File: src/rtl/spike_event_encoder.sv
// spike_event_encoder
//   Buffers non-zero spike vectors in a small FIFO and serialises each one
//   into single-neuron address events, lowest index first, over a
//   valid/ready handshake towards the next neuron core.
//
// Ports:
//   clock          rising-edge clock
//   reset          asynchronous active-high reset
//   spike_in       spike vector from the upstream core (bit i = neuron i fired)
//   spike_valid    spike_in valid this cycle
//   spike_ready    FIFO not full
//   event_addr     neuron index of the current event (0 when no event)
//   event_received event valid towards the downstream core
//   event_ready    downstream core accepts an event this cycle
//   busy           FIFO non-empty or a mask is being serialised
//   overflow       sticky: non-zero vector offered while the FIFO was full
//   event_count    wrapping count of transferred events
module spike_event_encoder #(
  parameter int N_NEURONS  = 16,
  parameter int ADDR_W     = 4,
  parameter int FIFO_DEPTH = 4
) (
  input  logic                 clock,
  input  logic                 reset,
  input  logic [N_NEURONS-1:0] spike_in,
  input  logic                 spike_valid,
  output logic                 spike_ready,
  output logic [ADDR_W-1:0]    event_addr,
  output logic                 event_received,
  input  logic                 event_ready,
  output logic                 busy,
  output logic                 overflow,
  output logic [15:0]          event_count
);

  localparam int PTR_W = $clog2(FIFO_DEPTH);

  typedef enum logic [1:0] {
    IDLE,
    FETCH,
    EMIT
  } state_t;

  state_t                state;
  logic [N_NEURONS-1:0]  fifo_mem [FIFO_DEPTH];
  logic [PTR_W-1:0]      wr_ptr;
  logic [PTR_W-1:0]      rd_ptr;
  logic [PTR_W:0]        fifo_count;
  logic [PTR_W:0]        fifo_count_next;
  logic [N_NEURONS-1:0]  mask;
  logic [N_NEURONS-1:0]  mask_cleared;
  logic [ADDR_W-1:0]     low_idx;
  logic                  low_found;
  logic                  fifo_full;
  logic                  vec_nonzero;
  logic                  push;
  logic                  pop;
  logic                  transfer;

  assign fifo_full   = (fifo_count == (PTR_W+1)'(FIFO_DEPTH));
  assign vec_nonzero = |spike_in;
  // Fullness is taken from the registered count, so a push while full is
  // dropped even in a cycle where FETCH frees a slot.
  assign push        = spike_valid && vec_nonzero && !fifo_full;
  assign pop         = (state == FETCH);
  assign transfer    = (state == EMIT) && event_ready;

  always_comb begin
    fifo_count_next = fifo_count;
    case ({push, pop})
      2'b10:   fifo_count_next = fifo_count + (PTR_W+1)'(1);
      2'b01:   fifo_count_next = fifo_count - (PTR_W+1)'(1);
      default: fifo_count_next = fifo_count;
    endcase
  end

  // Priority encoder: index of the lowest set bit of the work mask.
  always_comb begin
    low_idx   = '0;
    low_found = 1'b0;
    for (int unsigned i = 0; i < N_NEURONS; i++) begin
      if (mask[i] && !low_found) begin
        low_idx   = ADDR_W'(i);
        low_found = 1'b1;
      end
    end
  end

  // Clearing the lowest set bit is the same as mask & (mask - 1).
  assign mask_cleared = mask & (mask - N_NEURONS'(1));

  assign spike_ready    = !fifo_full;
  assign event_received = (state == EMIT);
  assign event_addr     = (state == EMIT) ? low_idx : '0;
  assign busy           = (state != IDLE) || (fifo_count != '0);

  // Storage needs no reset; emptiness is tracked by the pointers and count.
  always_ff @(posedge clock) begin
    if (push) begin
      fifo_mem[wr_ptr] <= spike_in;
    end
  end

  always_ff @(posedge clock or posedge reset) begin
    if (reset) begin
      wr_ptr      <= '0;
      rd_ptr      <= '0;
      fifo_count  <= '0;
      state       <= IDLE;
      mask        <= '0;
      overflow    <= 1'b0;
      event_count <= '0;
    end else begin
      if (push) begin
        wr_ptr <= wr_ptr + PTR_W'(1);
      end
      if (pop) begin
        rd_ptr <= rd_ptr + PTR_W'(1);
      end
      fifo_count <= fifo_count_next;

      if (spike_valid && vec_nonzero && fifo_full) begin
        overflow <= 1'b1;
      end

      case (state)
        IDLE: begin
          if (fifo_count != '0) begin
            state <= FETCH;
          end
        end
        FETCH: begin
          mask  <= fifo_mem[rd_ptr];
          state <= EMIT;
        end
        EMIT: begin
          if (transfer) begin
            mask        <= mask_cleared;
            event_count <= event_count + 16'd1;
            // Next vector is judged on occupancy including this cycle's push.
            if (mask_cleared != '0) begin
              state <= EMIT;
            end else if (fifo_count_next != '0) begin
              state <= FETCH;
            end else begin
              state <= IDLE;
            end
          end
        end
        default: state <= IDLE;
      endcase
    end
  end

endmodule

File: config.mk
export PLATFORM = ihp-sg13g2
export DESIGN_NAME = spike_event_encoder
export DESIGN_NICKNAME = d
export VERILOG_FILES = /design/src/rtl/spike_event_encoder.sv
export SDC_FILE = /design/constraint.sdc
export NUM_CORES = 1
export LEC_CHECK = 0
export ABC_AREA = 1
export BUFFER_PORTS_ARGS = -buffer_cell sg13g2_buf_2
export CORE_MARGIN = 20
export CORE_UTILIZATION = 64
export DETAILED_ROUTE_END_ITERATION = 8
export GPL_TIMING_DRIVEN = 1
export HOLD_SLACK_MARGIN = 0.02
export PLACE_DENSITY = 0.88
export SLEW_MARGIN = 20
export SYNTH_ARGS = -nofsm -noshare
export SYNTH_HDL_FRONTEND = slang
export SYNTH_SLANG_ARGS = --single-unit
export TNS_END_PERCENT = 1
File: constraint.sdc
create_clock -name clock -period 3.83 [get_ports clock]
set_input_delay 0 -clock clock [delete_from_list [all_inputs] [get_ports clock]]
set_output_delay 0 -clock clock [all_outputs]
set_load 0.05 [all_outputs]
==> reports/metrics.csv <==
metric,value,unit
outcome,finished with violations,
failing checks,max-fanout violations,
hold_ws,0.266,ns
RSZ-0062 raised after global routing,false,
critical path type,reg2out,
CTS tree,built,
Syn Inst Count,621,
Peak supply drop,4340,µV
Inserted Diodes,0,
"top cells by area, synth","dfrbpq_1 55%, o21ai_1 9.8%, nand2_1 9.3%, a21oi_1 4.9%, inv_1 4.2%",
All-Layer GR Usage,9.76,%
initial antenna violation count,0,
hold endpoint,state[0]$_DFFE_PP0P_,
Die Y,162,µm
CP Buf/Inv Count,1,
slew at the pin with the worst max-slew slack,0.342,ns
CP endpoint kind,primary output,
hold_buf cts,19,
distinct cell type count after synthesis,23,
Metal4 routed WL,1170,µm
Crit-path slowest cell,nand4_1,
Switch Pwr,0.00138,W
WL Metal3,7380,µm
Worst EP required,3.83,ns
Synth warnings,1,
Tapcells,0,
hold crit path type,in2reg,
Post-Syn Area,0.00948,mm²
family with the most delay on the worst path,simple AND/OR/NAND/NOR gates,
worst path arrival time,2.24,ns
RR Endpoint,fifo_mem[3][8]$_DFFE_PP_,
Hold Path Depth,4,
final period utilization,58.4,%
final WL,18700,µm
area grow syn2layout,17.8,%
"area leader, netlist",dfrbpq_1,
final setup fails,0,
largest family of logic cells by synthesized area,simple AND/OR/NAND/NOR gates,
Core Area,0.0142,mm²
Layout Nets,799,
Sw Ratio,32.2,%
"Top FF cell, synth",dfrbpq_1,
proportion of synthesized area in mux cells,1.15,%
Reg power frac,54.1,%
max cap viols,0,
die area,0.0261,mm²
maximum fanout along the worst path,5,
Clock transition at path regs,0.04,ns
port bufs,43,
final hold vios,0,
vias in the first global route,4564,
post-synthesis register bit count,106,
Fin Clk Skew,0.0112,ns
1st-iter DRT viols,389,
CTS Buf Count,17,
R2R cell count,10,
Max clock buf depth,2,
"count leader, synth",nand2_1,
highest clock rate,0.447,GHz
Synth top cells by count,"121 x nand2_1, 106 x dfrbpq_1, 102 x o21ai_1, 74 x inv_1, 51 x a21oi_1",
fraction of the mapped netlist area in simple logic gates,17.5,%
worst-skew pair later-pin latency,0.34,ns
Comb power frac,32.3,%
P_int,0.00291,W
DRC,0,
Root Driver,buf_4,
pin count of the biggest net entering global routing,17,
Routability Congestion,0.502,
first-pass GRT wire length,29700,µm
Metal2 WL,10100,µm
share of the synthesized area in the top cell type,54.8,%
H-tree levels,4,
TNS Setup,0,ns
compound-cell area share of the yosys netlist,17.0,%
vias per inst,6.19,
Die W,162,µm
DRT antenna net count,0,
leakage,265,nW
FP Rows,31,
xor and xnor fraction of the mapped netlist area,2.91,%
r2r setup slk,1.96,ns
grt ovf,0,
dpl hpwl,13700,µm
layout cell share with drive strength beyond 1,8.05,%
Final Instance Area,0.0112,mm²
hold path start,event_ready,
Mean Syn Cell Area,15.3,µm²
R2R Path Start,fifo_count[0]$_DFF_PP0_,
cts repair resizes,0,
min Tclk post-route,2.24,ns
Final Slew Violations,0,
CTS Sinks,106,
critical path launch point type,register,
I/O pins,44,
Placed Area,0.0104,mm²
drt first pass iters,4,
Starting Density,66.6,%
clock share of power,13.6,%
critical-path cell list,nor2_2 > nand3_1 > nor3_2 > nand4_1 > nor3_2 > nand4_1 > o21ai_1 > nor2_1 > a21oi_1 > buf_2,
"slowest stage delay, CP",0.25,ns
Rel. slew slack,86.4,%
max-fanout violation count,1,
PwrDens,384,mW/mm²
"Seq/Total Area, Yosys",54.8,%
DR vias,4845,
setup bufs post-CTS,0,
routed len/inst,23.9,µm
## state kept, by name (all words and copies together) (netlist names)
name / count
event_count: 16
fifo_count: 3
fifo_mem: 64
mask: 16
overflow: 1
rd_ptr: 2
state: 2
wr_ptr: 2
## power groups by stage
stage / combinational, W / clock, W / sequential [W]
3_3_place_gp: 0.00126 / 0 / 0.00231
2_1_floorplan: 0.000918 / 0 / 0.00232
6_report: 0.00138 / 0.000583 / 0.00232
3_5_place_dp: 0.00133 / 0 / 0.00233
4_1_cts: 0.00136 / 0.000591 / 0.00232
5_1_grt: 0.00153 / 0.000629 / 0.00235
## layout by cell type (no fill, tap or decap), drive strengths merged
master	count
a21o	3
a21oi	51
a221oi	4
a22oi	12
and3	1
buf	104
dfrbpq	106
dlygate4sd3	19
inv	80
mux2	6
nand2	121
nand2b	9
nand3	11
nand4	6
nor2	49
nor2b	6
nor3	9
nor4	1
o21ai	102
tiehi	64
xnor2	14
xor2	5
## layer usage
layer / global-route usage (%) / share of wire, % / up-vias
Metal2: 27.3 / 54 / 2223
Metal1: - / - / 2370
Metal4: 0.157 / 6.3 / 2
Metal5: 0 / 0.11 / -
Metal3: 13.4 / 39 / 250
## area by class of cell
| type | count | area, µm² |
|---|---|---|
| clock inverter | 6 | 32.7 |
| timing repair buffer | 106 | 1020 |
| fill | 573 | 3070 |
| sequential | 106 | 5190 |
| clock buffer | 17 | 392 |
| inverter | 74 | 403 |
| multi-input combinational | 410 | 3660 |
| tie | 64 | 464 |
## metrics by stage
step	power, W	setup slack (ns)	cells	utilization, %
final	0.00429	1.59	783	78.4
after global routing	0.00451	1.39	783	78.4
after CTS	0.00427	1.60	783	78.4
after detailed placement	0.00366	1.97	741	73.3
after global placement	0.00357	2.11	741	73.3
after floorplan	0.00324	2.21	684	-
## kinds of logic (layout without fill, tap and decap cells)
kind of cell	after synthesis	count (layout)
other	1	64
muxes	6	6
buffers and inverters	104	203
DFF	106	106
xor gates and xnor gates	19	19
AOI/OAI and AO/OA	172	172
and+or+nand+nor	213	213
## worst register-to-register path: stages (launching register included)
cell	delay, ns
dfrbpq_1	0.21
nor2_1	0.09
nand2_1	0.07
nand3_1	0.27
nor2_1	0.21
nand2_1	0.18
buf_1	0.17
buf_1	0.14
buf_1	0.14
buf_1	0.15
o21ai_1	0.11
## how the worst max path moves through the flow
stage | depth (start not counted) | from | end
6_report | 10 | mask[0]$_DFFE_PP0P_ | event_addr[2]
4_1_cts | 10 | mask[0]$_DFFE_PP0P_ | event_addr[2]
3_3_place_gp | 10 | mask[0]$_DFFE_PP0P_ | event_addr[0]
5_1_grt | 10 | mask[0]$_DFFE_PP0P_ | event_addr[0]
2_1_floorplan | 9 | mask[0]$_DFFE_PP0P_ | event_addr[0]
3_5_place_dp | 10 | mask[0]$_DFFE_PP0P_ | event_addr[2]
Power figures use the tool's default switching activity.
